==> config.mk <==
export PLATFORM = asap7
export DESIGN_NAME = im_fetch_ctrl_flat
export DESIGN_NICKNAME = d
export VERILOG_FILES = /design/src/rtl/im_fetch_ctrl_pkg.sv /design/src/rtl/im_fetch_ctrl_if.sv /design/src/rtl/im_skid_buf.sv /design/src/rtl/im_fetch_ctrl.sv /design/src/flat_wrapper.sv
export SDC_FILE = /design/constraint.sdc
export NUM_CORES = 1
export LEC_CHECK = 0
export BUFFER_PORTS_ARGS = -buffer_cell BUFx2_ASAP7_75t_R
export CAP_MARGIN = 40
export CORE_MARGIN = 2.5
export CORE_UTILIZATION = 31
export CORNER = TC
export CTS_CLUSTER_DIAMETER = 20
export DETAILED_ROUTE_END_ITERATION = 7
export SLEW_MARGIN = 25
export SYNTH_ARGS = -nofsm -noshare
export SYNTH_HDL_FRONTEND = slang
export SYNTH_SLANG_ARGS = --single-unit
==> constraint.sdc <==
# times in ps, capacitances in fF
create_clock -name clk -period 1740 [get_ports clk]
set_input_delay 261 -clock clk [delete_from_list [all_inputs] [get_ports clk]]
set_output_delay 261 -clock clk [all_outputs]
set_load 1 [all_outputs]
==> src/rtl/im_fetch_ctrl_pkg.sv <==
// im_fetch_ctrl_pkg: shared FSM encoding and PC constants for the IM fetch sequencer.
package im_fetch_ctrl_pkg;
    typedef enum logic [1:0] {IDLE, RUN, HOLD} state_t;
    localparam logic [31:0] RESET_PC_DEF = 32'h0000_0000;
    localparam logic [31:0] PC_INC = 32'd4;
endpackage

==> src/rtl/im_fetch_ctrl_if.sv <==
// im_fetch_ctrl_if: IM read port, decode handshake and control inputs of the fetch sequencer.
// Optional FETCH_PERF_EN adds the perf_fetch/perf_stall counters.
interface im_fetch_ctrl_if #(
    parameter int ADDR_W = 6,
    parameter int DATA_W = 32
);
    logic              run;
    logic              redirect_valid;
    logic [31:0]       redirect_pc;
    logic              im_en;
    logic [ADDR_W-1:0] im_addr;
    logic [DATA_W-1:0] im_rd;
    logic              inst_valid;
    logic              inst_ready;
    logic [DATA_W-1:0] inst;
    logic [31:0]       inst_pc;
`ifdef FETCH_PERF_EN
    logic [31:0]       perf_fetch;
    logic [31:0]       perf_stall;
`endif
    modport master (
        input  run, redirect_valid, redirect_pc, im_rd, inst_ready,
`ifdef FETCH_PERF_EN
        output perf_fetch, perf_stall,
`endif
        output im_en, im_addr, inst_valid, inst, inst_pc
    );
    modport slave (
        output run, redirect_valid, redirect_pc, im_rd, inst_ready,
`ifdef FETCH_PERF_EN
        input  perf_fetch, perf_stall,
`endif
        input  im_en, im_addr, inst_valid, inst, inst_pc
    );
endinterface

==> src/rtl/im_skid_buf.sv <==
// im_skid_buf: one-entry holding register for an IM word and its PC; flush wins over push/pop.
module im_skid_buf #(
    parameter int DATA_W = 32
) (
    input  logic              clk,
    input  logic              rst,
    input  logic              push,
    input  logic              pop,
    input  logic              flush,
    input  logic [DATA_W-1:0] din,
    input  logic [31:0]       pin,
    output logic [DATA_W-1:0] dout,
    output logic [31:0]       pout,
    output logic              full
);
    always_ff @(posedge clk or posedge rst) begin
        if (rst) begin
            full <= 1'b0;
            dout <= '0;
            pout <= '0;
        end else if (flush) begin
            full <= 1'b0;
        end else if (push) begin
            full <= 1'b1;
            dout <= din;
            pout <= pin;
        end else if (pop) begin
            full <= 1'b0;
        end
    end
endmodule

==> src/rtl/im_fetch_ctrl.sv <==
// im_fetch_ctrl: PC sequencer feeding decode from a 1-cycle-latency IM, with skid and redirect kill.
// Define FETCH_PERF_EN to add the handshake/stall performance counters.
module im_fetch_ctrl
    import im_fetch_ctrl_pkg::*;
#(
    parameter int          ADDR_W   = 6,
    parameter int          DATA_W   = 32,
    parameter logic [31:0] RESET_PC = RESET_PC_DEF
) (
    input  logic            clk,
    input  logic            rst,
    im_fetch_ctrl_if.master bus
);
    state_t            state;
    logic [31:0]       pc, req_pc, tgt, issue_pc, skid_pc;
    logic [DATA_W-1:0] skid_inst;
    logic              pending, skid_full, out_load, ret, stall;

    assign tgt      = {bus.redirect_pc[31:2], 2'b00};
    assign issue_pc = bus.redirect_valid ? tgt : pc;
    assign out_load = ~bus.inst_valid | bus.inst_ready;
    assign ret      = pending & ~bus.redirect_valid;
    assign stall    = bus.inst_valid & ~bus.inst_ready;
    // A stalled output with a word already returning leaves no room for another read.
    assign bus.im_en   = ~rst & (bus.redirect_valid ? bus.run
                                 : (state == RUN) & bus.run & ~(stall & pending));
    assign bus.im_addr = issue_pc[ADDR_W+1:2];

    im_skid_buf #(.DATA_W(DATA_W)) u_skid (
        .clk   (clk),
        .rst   (rst),
        .push  (ret & ~out_load),
        .pop   (out_load & skid_full),
        .flush (bus.redirect_valid),
        .din   (bus.im_rd),
        .pin   (req_pc),
        .dout  (skid_inst),
        .pout  (skid_pc),
        .full  (skid_full)
    );

    always_ff @(posedge clk or posedge rst) begin
        if (rst) begin
            state          <= IDLE;
            pc             <= RESET_PC;
            req_pc         <= '0;
            pending        <= 1'b0;
            bus.inst_valid <= 1'b0;
            bus.inst       <= '0;
            bus.inst_pc    <= '0;
        end else begin
            pending <= bus.im_en;
            if (bus.im_en) req_pc <= issue_pc;
            pc <= bus.im_en ? issue_pc + PC_INC : issue_pc;
            if (bus.redirect_valid) begin
                state          <= bus.run ? RUN : IDLE;
                bus.inst_valid <= 1'b0;
                bus.inst       <= '0;
                bus.inst_pc    <= '0;
            end else begin
                if (out_load) begin
                    bus.inst_valid <= skid_full | ret;
                    bus.inst       <= skid_full ? skid_inst : bus.im_rd;
                    bus.inst_pc    <= skid_full ? skid_pc : req_pc;
                end
                case (state)
                    IDLE:    if (bus.run) state <= RUN;
                    RUN:     if (ret && !out_load) state <= HOLD;
                             else if (!bus.run && !pending) state <= IDLE;
                    HOLD:    if (bus.inst_ready) state <= RUN;
                    default: state <= IDLE;
                endcase
            end
        end
    end

`ifdef FETCH_PERF_EN
    always_ff @(posedge clk or posedge rst) begin
        if (rst) begin
            bus.perf_fetch <= '0;
            bus.perf_stall <= '0;
        end else begin
            if (bus.inst_valid && bus.inst_ready) bus.perf_fetch <= bus.perf_fetch + 32'd1;
            if (stall) bus.perf_stall <= bus.perf_stall + 32'd1;
        end
    end
`endif
endmodule
==> src/flat_wrapper.sv <==
// flat-port wrapper written by rule: the top's interface ports become plain ports
module im_fetch_ctrl_flat import im_fetch_ctrl_pkg::*;
#(
    parameter int          ADDR_W   = 6,
    parameter int          DATA_W   = 32,
    parameter logic [31:0] RESET_PC = RESET_PC_DEF
)
  (clk, rst, bus_run, bus_redirect_valid, bus_redirect_pc, bus_im_rd, bus_inst_ready, bus_im_en, bus_im_addr, bus_inst_valid, bus_inst, bus_inst_pc);
  im_fetch_ctrl_if #(.ADDR_W(ADDR_W), .DATA_W(DATA_W)) bus_i ();
  input  logic clk;
  input  logic rst;
  input wire logic [$bits(bus_i.run)-1:0] bus_run;
  input wire logic [$bits(bus_i.redirect_valid)-1:0] bus_redirect_valid;
  input wire logic [$bits(bus_i.redirect_pc)-1:0] bus_redirect_pc;
  input wire logic [$bits(bus_i.im_rd)-1:0] bus_im_rd;
  input wire logic [$bits(bus_i.inst_ready)-1:0] bus_inst_ready;
  output wire logic [$bits(bus_i.im_en)-1:0] bus_im_en;
  output wire logic [$bits(bus_i.im_addr)-1:0] bus_im_addr;
  output wire logic [$bits(bus_i.inst_valid)-1:0] bus_inst_valid;
  output wire logic [$bits(bus_i.inst)-1:0] bus_inst;
  output wire logic [$bits(bus_i.inst_pc)-1:0] bus_inst_pc;
  assign bus_i.run = bus_run;
  assign bus_i.redirect_valid = bus_redirect_valid;
  assign bus_i.redirect_pc = bus_redirect_pc;
  assign bus_i.im_rd = bus_im_rd;
  assign bus_i.inst_ready = bus_inst_ready;
  assign bus_im_en = bus_i.im_en;
  assign bus_im_addr = bus_i.im_addr;
  assign bus_inst_valid = bus_i.inst_valid;
  assign bus_inst = bus_i.inst;
  assign bus_inst_pc = bus_i.inst_pc;
  im_fetch_ctrl #(.ADDR_W(ADDR_W), .DATA_W(DATA_W), .RESET_PC(RESET_PC)) u_core (.clk(clk), .rst(rst), .bus(bus_i));
endmodule
[Word-level counts from Yosys, hierarchy flattened]
Cells that the tools add are included.
Widths: inputs -> output; s select.
Storage, ports and cells
  bits of input ports: 69
  logic and storage cells: 63
  output and inout bits: 72
  bits in registers: 197
Operators by class
  bitwise logic cells: 16
  add/sub/neg operators: 1
  mux-type cells: 21
  reductions and logical operators: 10
  equal/unequal tests: 5
Operator list (number)
  $mux 32: 8
  $add 32x3->32 const B: 1
  $mux 2: 5
  $and 1x1->1: 8
  $mux 1: 7
  $ne 3x3->1 const B: 2
  $not 1->1: 6
  $pmux 2 s3: 1
  $ne 4x4->1 const B: 1
  $logic_not 1->1: 3
  $reduce_and 3->1: 1
  $reduce_bool 3->1: 1
  $eq 2x1->1 const B: 1
  $eq 2x2->1 const B: 1
  $logic_and 1x1->1: 2
  $logic_not 2->1: 1
  $or 1x1->1: 2
  $reduce_and 2->1: 1
  $reduce_bool 2->1: 1

[Logic depth before layout (Yosys ltp)]
Gate-level depths: netlist of run 1.
  depth after elaboration: 8
  depth in mapped cells: 9
  gate-level depth less buffers: 7

[By module]
A second synthesis of run 1 with hierarchy kept.
Unflattened totals
  cell total of the unflattened synthesis: 1023
  area, all modules: 149.008 sq um
Modules (own cells, without submodules)
  im_fetch_ctrl: area an instance 106.769 sq um, times used 1, seq. area each 50.039 sq um, cells each 739
  im_skid_buf: area an instance 42.238 sq um, times used 1, seq. area each 24.640 sq um, cells each 284

[Worst setup path before layout of run 1]
Ideal clock, no wire load.
  path type: input to output
  start point: input port rst
  end point: output port bus_im_en
  slack: 418.9 ps
  path buffers: 2
  data required time: 1479.0 ps
  cell stages on the path: 6
  arrival time: 1060.1 ps
  cell sequence: INVx1 -> AND2x2 -> NAND3x1 -> INVx1 -> BUFx2 -> BUFx3
Between the ends
  cells in the longest elaborated chain, start to end: 2
RTL lines
  from (decl): line flat_wrapper.sv:11  | input logic rst;
  $not 1->1: line im_fetch_ctrl.sv:25  | assign bus.im_en = ~rst & (bus.redirect_valid ? bus.run
  $and 1x1->1: line im_fetch_ctrl.sv:25
  to (decl): line flat_wrapper.sv:17  | output wire logic [$bits(bus_i.im_en)-1:0] bus_im_en;
No other way between the ends.

[Worst setup path in the final report of run 1]
  start point: input port bus_redirect_valid
  end point: output port bus_im_en
Between the ends
  cells in the longest elaborated chain, start to end: 2
RTL lines
  from (decl): line flat_wrapper.sv:13  | input wire logic [$bits(bus_i.redirect_valid)-1:0] bus_redirect_valid;
  $mux 1: line im_fetch_ctrl.sv:25
  $and 1x1->1: line im_fetch_ctrl.sv:25
No other way between the ends.

==> results of run 1 <==
## logic make-up (layout without fill, tap and decap cells)
logic type      count (synthesis)  after routing  share of synthesized area, %
simple gates                  361            361                          21.5
compound gates                279            279                          18.7
flops                         197            197                          49.6
buf+inv                       196            306                          7.38
xor+xnor                       26             26                          2.78
other cells                     1            197                        0.0291
## where the power goes
part           internal (W)  switching (W)
clock             0.0000760      0.0000560
sequential         0.000133      0.0000147
combinational     0.0000391      0.0000333
total              0.000248       0.000104
## per-layer routing
metal | GRT usage [%] | wire length [µm]
M3 | 9.56 | 1450
M2 | 13.1 | 1440
M6 | 0 | 0
M4 | 2.52 | 280
M7 | 0 | 0
M5 | 1.66 | 102
## stage by stage
step	power, W	utilization (%)	setup WS (ps)	cells	hold WS, ps
finish	0.000352	37.7	899	1526	56.0
global route	0.000365	37.7	882	1526	58.3
CTS	0.000355	37.4	824	1521	56.4
detailed placement	0.000222	35.8	827	1491	56.5
global placement	0.000221	35.6	827	1487	56.4
floorplan	0.000208	-	419	1256	54.7
## cells in the mapped netlist (4+ instances only)
| cell | number | share of area [%] |
|---|---|---|
| OAI21x1 | 10 | 0.77 |
| DFFASRHQNx1 | 197 | 50 |
| BUFx2 | 66 | 3.2 |
| NAND2x1 | 135 | 7.8 |
| OR3x1 | 12 | 0.70 |
| AND4x1 | 8 | 0.54 |
| INVx1 | 118 | 3.4 |
| NAND3x1 | 4 | 0.43 |
| AO21x1 | 92 | 5.3 |
| AND5x1 | 4 | 0.31 |
| OA211x2 | 32 | 2.5 |
| OA21x2 | 128 | 8.7 |
| XOR2x2 | 10 | 1.1 |
| NOR2x1 | 126 | 7.3 |
| XNOR2x2 | 15 | 1.6 |
| BUFx3 | 10 | 0.58 |
| AOI21x1 | 11 | 0.85 |
| AND2x2 | 50 | 2.9 |
| AND3x1 | 18 | 1.0 |
## worst register-to-register path: cells and delay by family (launching register included)
family                    cells  stage delay (ps)
and+or+nand+nor               5              271
DFF                           1               65
buffers and inverters         1               97
xor gates and xnor gates      1               23
## worst min path at each step
stage | from | slack, ps | end
finish | u_core.pc[0] | 56 | u_core.pc[0]
global placement | u_core.pc[0] | 56 | u_core.pc[0]
floorplan | u_core.pc[0] | 55 | u_core.pc[0]
detailed placement | u_core.pc[0] | 57 | u_core.pc[0]
global route | u_core.pc[0] | 58 | u_core.pc[0]
CTS | u_core.pc[0] | 56 | u_core.pc[0]
## flip-flops by register name (all words and copies together) (netlist names)
| name | count |
|---|---|
| u_core.u_skid.dout | 32 |
| u_core.req_pc | 32 |
| u_core.state | 2 |
| u_core.pc | 32 |
| u_core.bus.inst_valid | 1 |
| u_core.bus.inst | 32 |
| u_core.bus.inst_pc | 32 |
| u_core.pending | 1 |
| u_core.u_skid.pout | 32 |
| u_core.u_skid.full | 1 |
## final cells by class
type	instances	share of cell area (%)
clock inverter	7	0.782
tie	197	4.82
inverter	118	2.92
clock buffer	23	3.41
sequential	197	41.7
tap	160	2.61
timing repair buffer	158	7.59
multi-input combinational	666	36.1
==> metrics.md, run 1 <==
| Metric | Value |
|---|---|
| Slowest-stage cell, CP | OR3x1 |
| Mapped Area | 151 µm² |
| CTS tree | done |
| F_max | 1190 MHz |
| # H-tree levels | 4 |
| Clock network latency to the later pin of the worst-skew pair | 84 ps |
| Initial core utilization | 31.7% |
| Count of pins over their slew limit | 0 |
| Site Rows | 80 |
| Number of global-route vias before repair | 9010 |
| Post-CTS Setup Inserts | 0 |
| CP endpoint | bus_im_en |
| HPWL Detailed | 2260 µm |
| Hold WC Path Type | reg2reg |
| Setup-failing EPs final | 0 |
| Hold path cells | 1 |
| Final #Nets | 1424 |
| Share of layout cells above drive strength 1 | 31.4% |
| GRT Resource Usage Total | 5.43% |
| R2R Path Start | u_core.bus.inst_valid |
| Reg2reg setup slack | 1264 ps |
| Fin. Hold Viols | 0 |
| Final Critical Period | 841 ps |
| Core area | 475 µm² |
| CTS Hold Bufs | 0 |
| Static Leakage | 121 nW |
| Vias per cell | 6.53 |
| Total stage count of the critical path | 5 |
| RR Endpoint | u_core.pc[30] |
| Fin Setup TNS | 0 ps |
| Cts repair resizes | 0 |
| Vias | 9961 |
| RSZ-0062 raised after global routing | no |
| CP Data Arrival Time | 580 ps |
| Run status | completed |
| Fraction of registers with async set or reset after synthesis | 100% |
| Crit path max-delay family | buffers and inverters |
| Kind of end point of the critical path | output pin |
| Final wirelength | 3270 µm |
| Largest net degree at the start of global routing | 93 |
| Clk sink count | 197 |
| Power per Cell Area | 1970 nW/µm² |
| DRC Markers | 0 |
| Die W | 27.0 µm |
| Largest stage delay on the critical path | 94 ps |
| Final GP Congestion | 0.509 |
| I/O Pins | 141 |
| Cell count after synthesis | 1060 |
| Max VDD drop | 1.15 mV |
| TritonRoute pass-1 iters | 4 |
| Fill cell count | 2345 |
| Critical Path Start Type | input port |
| DIE AREA | 731 µm² |
| Skew final | 9.08 ps |
| Antenna-violating nets left | 0 |
| Clock Path Buffers | 2 |
| Top_reg_cell synth | DFFASRHQNx1 |
| Sequential cell area fraction in the yosys report | 49.6% |
| Final period utilization | 48.4% |
| Placed inst area | 170 µm² |
| Area delta synth->final | 18.9% |
| MaxCap Viol Count | 0 |
| WS Path Type | in2out |
| Syn. warnings | 1 |
| Register area | 74.7 µm² |
| Slew headroom | 29.0% |
| Most frequent cells in the layout | DFFASRHQNx1 (197), TIEHIx1 (197), BUFx2 (140), NAND2x1 (135), OA21x2 (128) |
| Crit-path cells | BUFx3 > OR3x1 > NAND3x1 > INVx1 > BUFx2 |
| Total CTS buffers | 17 |
| Max FO, Critical Path | 32 |
| Reg clk slew, reported paths | 16 ps |
| CP Launch Point | bus_redirect_valid |
| Area occupied by multi-input gates | 64.7 µm² |
| Die height | 27.0 µm |
| Worst-Margin Slew | 227 ps |
| Drt wl/cell | 2.14 µm |
| Starting DRT DRC Count | 179 |
| Worst reg2reg path depth | 7 |
| CP Data Required Time | 1479 ps |
| Port Buffers | 138 |
| Buf+Inv Stages, Crit Path | 3 |
| Final instance area | 179 µm² |
| Seq cells post-synth | 197 |
| Remaining Overflow, GRT | 0 |
| Root buffer cell | BUFx8 |
| N_diodes | 0 |
| Avg Inst Size Synth | 0.142 µm² |
| Cell variety after synth | 33 |
| First-pass GRT wire length | 5030 µm |
(Power assumes the default switching activity.)
==> run 2, diff against run 1 <==
Clock period 1740 ps to 720 ps, I/O delays scaled along.
==> run 2 against run 1 <==
Compared with the run above: critical endpoint unchanged; worst hold slack worse by 21 ps; core utilization increased by 0.15 points; total power increased by 140%; critical path type is now reg2out; clock-buffer cell count fell by 3; via count grew 0.30%; combinational power is 140% higher; sequential power is 140% higher.
==> metrics.md, run 2 (synthesis results as in run 1) <==
| Metric | Value |
|---|---|
| N_diodes | 0 |
| Fin. Hold Viols | 0 |
| Most frequent cells in the layout | DFFASRHQNx1 (197), TIEHIx1 (197), BUFx2 (137), NAND2x1 (135), OA21x2 (128) |
| DIE AREA | 731 µm² |
| Skew final | 8.90 ps |
| # H-tree levels | 4 |
| Clock network latency to the later pin of the worst-skew pair | 83 ps |
| Reg clk slew, reported paths | 15 ps |
| Final #Nets | 1423 |
| WS Path Type | reg2out |
| Antenna-violating nets left | 0 |
| Cts repair resizes | 0 |
| Remaining Overflow, GRT | 0 |
| CP Data Required Time | 612 ps |
| Post-CTS Setup Inserts | 0 |
| HPWL Detailed | 2320 µm |
| Root buffer cell | BUFx8 |
| Largest stage delay on the critical path | 74 ps |
| Area delta synth->final | 19.4% |
| Static Leakage | 123 nW |
| F_max | 1950 MHz |
| R2R Path Start | u_core.bus.inst_valid |
| Hold Slack | 34.9 ps |
| Kind of end point of the critical path | output pin |
| Finished Layout Cells | 1527 |
| CP Data Arrival Time | 404 ps |
| Vias per cell | 6.54 |
| Setup-failing EPs final | 0 |
| Final Critical Period | 512 ps |
| CP Launch Point | u_core.bus.inst_valid |
| Number of global-route vias before repair | 8844 |
| CTS tree | done |
| Starting DRT DRC Count | 250 |
| Die height | 27.0 µm |
| Initial core utilization | 31.7% |
| First-pass GRT wire length | 4990 µm |
| Max FO, Critical Path | 22 |
| Power per Cell Area | 4800 nW/µm² |
| Final period utilization | 71.2% |
| Core area | 475 µm² |
| Max VDD drop | 2.58 mV |
| GRT Resource Usage Total | 5.40% |
| Largest net degree at the start of global routing | 89 |
| Crit-path cells | OR2x2 > OR3x1 > NAND3x1 > INVx1 > BUFx2 |
| Port Buffers | 138 |
| RSZ-0062 raised after global routing | no |
| Share of layout cells above drive strength 1 | 31.5% |
| Hold WC Path Type | in2async |
| CTS Hold Bufs | 0 |
| Slew headroom | 37.7% |
| MaxCap Viol Count | 0 |
| I/O Pins | 141 |
| Fill cell count | 2288 |
| Total CTS buffers | 17 |
| Worst-Margin Slew | 199 ps |
| Clock Path Buffers | 2 |
| Placed cell count | 1494 |
| Final GP Congestion | 0.514 |
| Vias | 9991 |
| Run status | completed |
| Die W | 27.0 µm |
| Core Util, Final | 37.8% |
| TritonRoute pass-1 iters | 4 |
| Fin Setup TNS | 0 ps |
| Slowest-stage cell, CP | INVx1 |
| DRC Markers | 0 |
| Buf+Inv Stages, Crit Path | 2 |
| Final wirelength | 3270 µm |
| Crit path max-delay family | simple AND/OR/NAND/NOR gates |
| Critical Path Start Type | flop |
| Count of pins over their slew limit | 0 |
| Site Rows | 80 |
| Clk sink count | 197 |
| Drt wl/cell | 2.14 µm |
run 2: cell types whose count changed in the layout (fill, tap and decap cells not counted), moves of 2 or more:
cell	before	now
BUFx2	140	137
BUFx3	10	8
INVx5	1	3
BUFx24	0	2
INVx3	1	4
INVx4	2	0
run 2: final timing paths:
check                                           end  slack, ps  depth (start not counted)
worst max-delay path                      bus_im_en        208                          5
worst min-delay path            u_core.bus.inst[13]         35                          2
worst max register to register        u_core.pc[30]        287                          7
worst min register to register         u_core.pc[0]         56                          1
max in group asynchronous             u_core.pc[24]        517                          5
min in group clk                    u_core.state[0]         49                          2
run 2: cell type report:
cell class                      instances  area (µm²)  share of cell area (%)
Sequential cell                       197        74.7                    41.6
Timing Repair Buffer                  157        14.0                    7.80
Tap cell                              160        4.67                    2.60
Tie cell                              197        8.62                    4.80
Clock inverter                         12        1.90                    1.06
Clock buffer                           20        5.86                    3.26
Inverter                              118        5.23                    2.91
Multi-Input combinational cell        666        64.7                    36.0
run 2: metrics by stage:
stage | instance area (µm²) | total power [W] | worst slack (ps)
2_1_floorplan | 159 | 0.000502 | 37.8
3_5_place_dp | 172 | 0.000539 | 226
6_report | 180 | 0.000862 | 208
3_3_place_gp | 169 | 0.000536 | 230
4_1_cts | 179 | 0.000870 | 199
5_1_grt | 180 | 0.000894 | 186
run 2: power breakdown:
| part | switching [W] | internal [W] | total [W] |
|---|---|---|---|
| Sequential | 0.0000360 | 0.000322 | 0.000358 |
| Clock | 0.000146 | 0.000184 | 0.000329 |
| Combinational | 0.0000805 | 0.0000949 | 0.000176 |
| Total | 0.000262 | 0.000600 | 0.000862 |
run 2: layer usage:
| metal | vias to the layer above | global-route usage (%) | wire length (µm) |
|---|---|---|---|
| M1 | 3769 | - | - |
| M2 | 5699 | 12.9 | 1420 |
| M3 | 439 | 9.38 | 1410 |
| M4 | 84 | 2.91 | 329 |
| M5 | 0 | 1.54 | 106 |
| M6 | 0 | 0 | 0 |
| M7 | - | 0 | 0 |
==> run 3, diff against run 2 <==
Clock period 720 ps to 510 ps, I/O delays scaled along.
==> run 3 against run 2 <==
Compared with the run above: flip-flop and latch count did not move; combinational power rose by 41%; core utilization fell by 0.15 points; critical path depth rose by 1; sequential share of layout area rose by 0.17 points; final cell count rose by 0.13%.
==> metrics.md, run 3 (synthesis results as in run 1) <==
| Metric | Value |
|---|---|
| GRT Resource Usage Total | 5.45% |
| Initial core utilization | 31.7% |
| Most frequent cells in the layout | DFFASRHQNx1 (197), TIEHIx1 (197), BUFx2 (139), NAND2x1 (135), OA21x2 (128) |
| Final period utilization | 83.5% |
| CTS tree | done |
| N_diodes | 0 |
| Final #Nets | 1425 |
| RR Endpoint | u_core.pc[14] |
| Drt wl/cell | 2.15 µm |
| Starting DRT DRC Count | 186 |
| I/O Pins | 141 |
| Hold WC Path Type | in2reg |
| DIE AREA | 731 µm² |
| Core area | 475 µm² |
| Hold Slack | 13.5 ps |
| DRC Markers | 0 |
| CP Data Arrival Time | 350 ps |
| TritonRoute pass-1 iters | 4 |
| Final Critical Period | 426 ps |
| Worst reg2reg path depth | 8 |
| Max FO, Critical Path | 21 |
| HPWL Detailed | 2290 µm |
| Setup-failing EPs final | 0 |
| Remaining Overflow, GRT | 0 |
| Static Leakage | 121 nW |
| Final GP Congestion | 0.525 |
| Slew headroom | 34.4% |
| Clock network latency to the later pin of the worst-skew pair | 83 ps |
| CP Data Required Time | 434 ps |
| Total CTS buffers | 17 |
| Count of pins over their slew limit | 0 |
| Largest net degree at the start of global routing | 66 |
| MaxCap Viol Count | 0 |
| # H-tree levels | 4 |
| Clock Path Buffers | 2 |
| Cts repair resizes | 0 |
| Area delta synth->final | 18.9% |
| Antenna-violating nets left | 0 |
| Site Rows | 80 |
| Final wirelength | 3290 µm |
| Fin. Hold Viols | 0 |
| Critical Path Start Type | flop |
| Kind of end point of the critical path | output pin |
| Max VDD drop | 3.24 mV |
| Tot Pwr | 0.00120 W |
| Fin Setup TNS | 0 ps |
| RSZ-0062 raised after global routing | no |
| Die height | 27.0 µm |
| Die W | 27.0 µm |
| Port Buffers | 138 |
| R2R Path Start | u_core.bus.inst_valid |
| Worst-Margin Slew | 210 ps |
| Run status | completed |
| F_max | 2350 MHz |
| First-pass GRT wire length | 5040 µm |
| Skew final | 7.97 ps |
| CP Launch Point | u_core.bus.inst_valid |
| Clk sink count | 197 |
| Number of global-route vias before repair | 8910 |
| Root buffer cell | BUFx8 |
| WS Path Type | reg2out |
| Reg clk slew, reported paths | 16 ps |
| Power per Cell Area | 6710 nW/µm² |
| Reg2reg setup slack | 161 ps |
| Vias | 10100 |
| Share of layout cells above drive strength 1 | 31.6% |
| Vias per cell | 6.60 |
| CP endpoint | bus_im_en |
[run 3: changes by cell type in the layout (fill, tap and decap cells not counted), sizes merged]
cell     before  now
INV         127  130
CKINVDC       3    2
[run 3: worst min path at each step]
stage                                   endpoint  cells past startpoint           from
after global placement              u_core.pc[1]                      1   u_core.pc[1]
after detailed placement            u_core.pc[1]                      1   u_core.pc[1]
after floorplan                     u_core.pc[0]                      1   u_core.pc[0]
final                     u_core.u_skid.dout[29]                      2  bus_im_rd[29]
after CTS                    u_core.bus.inst[10]                      2            rst
after global routing      u_core.u_skid.dout[28]                      2  bus_im_rd[28]
[run 3: cell type report]
class                           instances  area (µm²)
Fill cell                            2335         296
Sequential cell                       197        74.7
Multi-Input combinational cell        666        64.7
Timing Repair Buffer                  159        13.8
Tie cell                              197        8.62
Clock buffer                           18        5.38
Inverter                              118        5.23
Tap cell                              160        4.67
Clock inverter                         14        1.91
[run 3: critical path, stage by stage, from the launching register on]
cell,delay [ps]
DFFASRHQNx1,65
OR2x2,42
OR3x1,45
NAND3x1,21
INVx1,16
BUFx3,42
BUFx2,33
[run 3: through the flow]
stage          cells  cell area [µm²]  util, %  worst slack, ps
4_1_cts         1528              179     37.7             78.4
3_5_place_dp    1496              172     36.1             80.3
2_1_floorplan   1256              159        -             50.7
6_report        1529              179     37.7             84.0
5_1_grt         1529              179     37.7             66.8
3_3_place_gp    1492              170     35.8             83.8
[run 3: power breakdown]
part / total, W / internal (W) / switching (W) / leakage (nW)
clock: 0.000449 / 0.000241 / 0.000208 / 10.4
combinational: 0.000248 / 0.000134 / 0.000114 / 76.7
sequential: 0.000504 / 0.000454 / 0.0000501 / 34.5
[run 3: routing by layer]
layer / routed length (µm) / share of wire, % / vias to the layer above / track usage (%)
M4: 305 / 9.3 / 105 / 2.62
M2: 1400 / 43 / 5746 / 12.8
M7: 0 / 0 / - / 0
M1: - / - / 3773 / -
M3: 1470 / 45 / 459 / 9.74
M6: 4 / 0.12 / 0 / 0
M5: 111 / 3.4 / 3 / 1.72
[run 3: timing repair]
action | in CTS | in global routing
hold endpoints to repair | 0 | 2
setup buffers | 0 | 0
hold buffers | 0 | 1
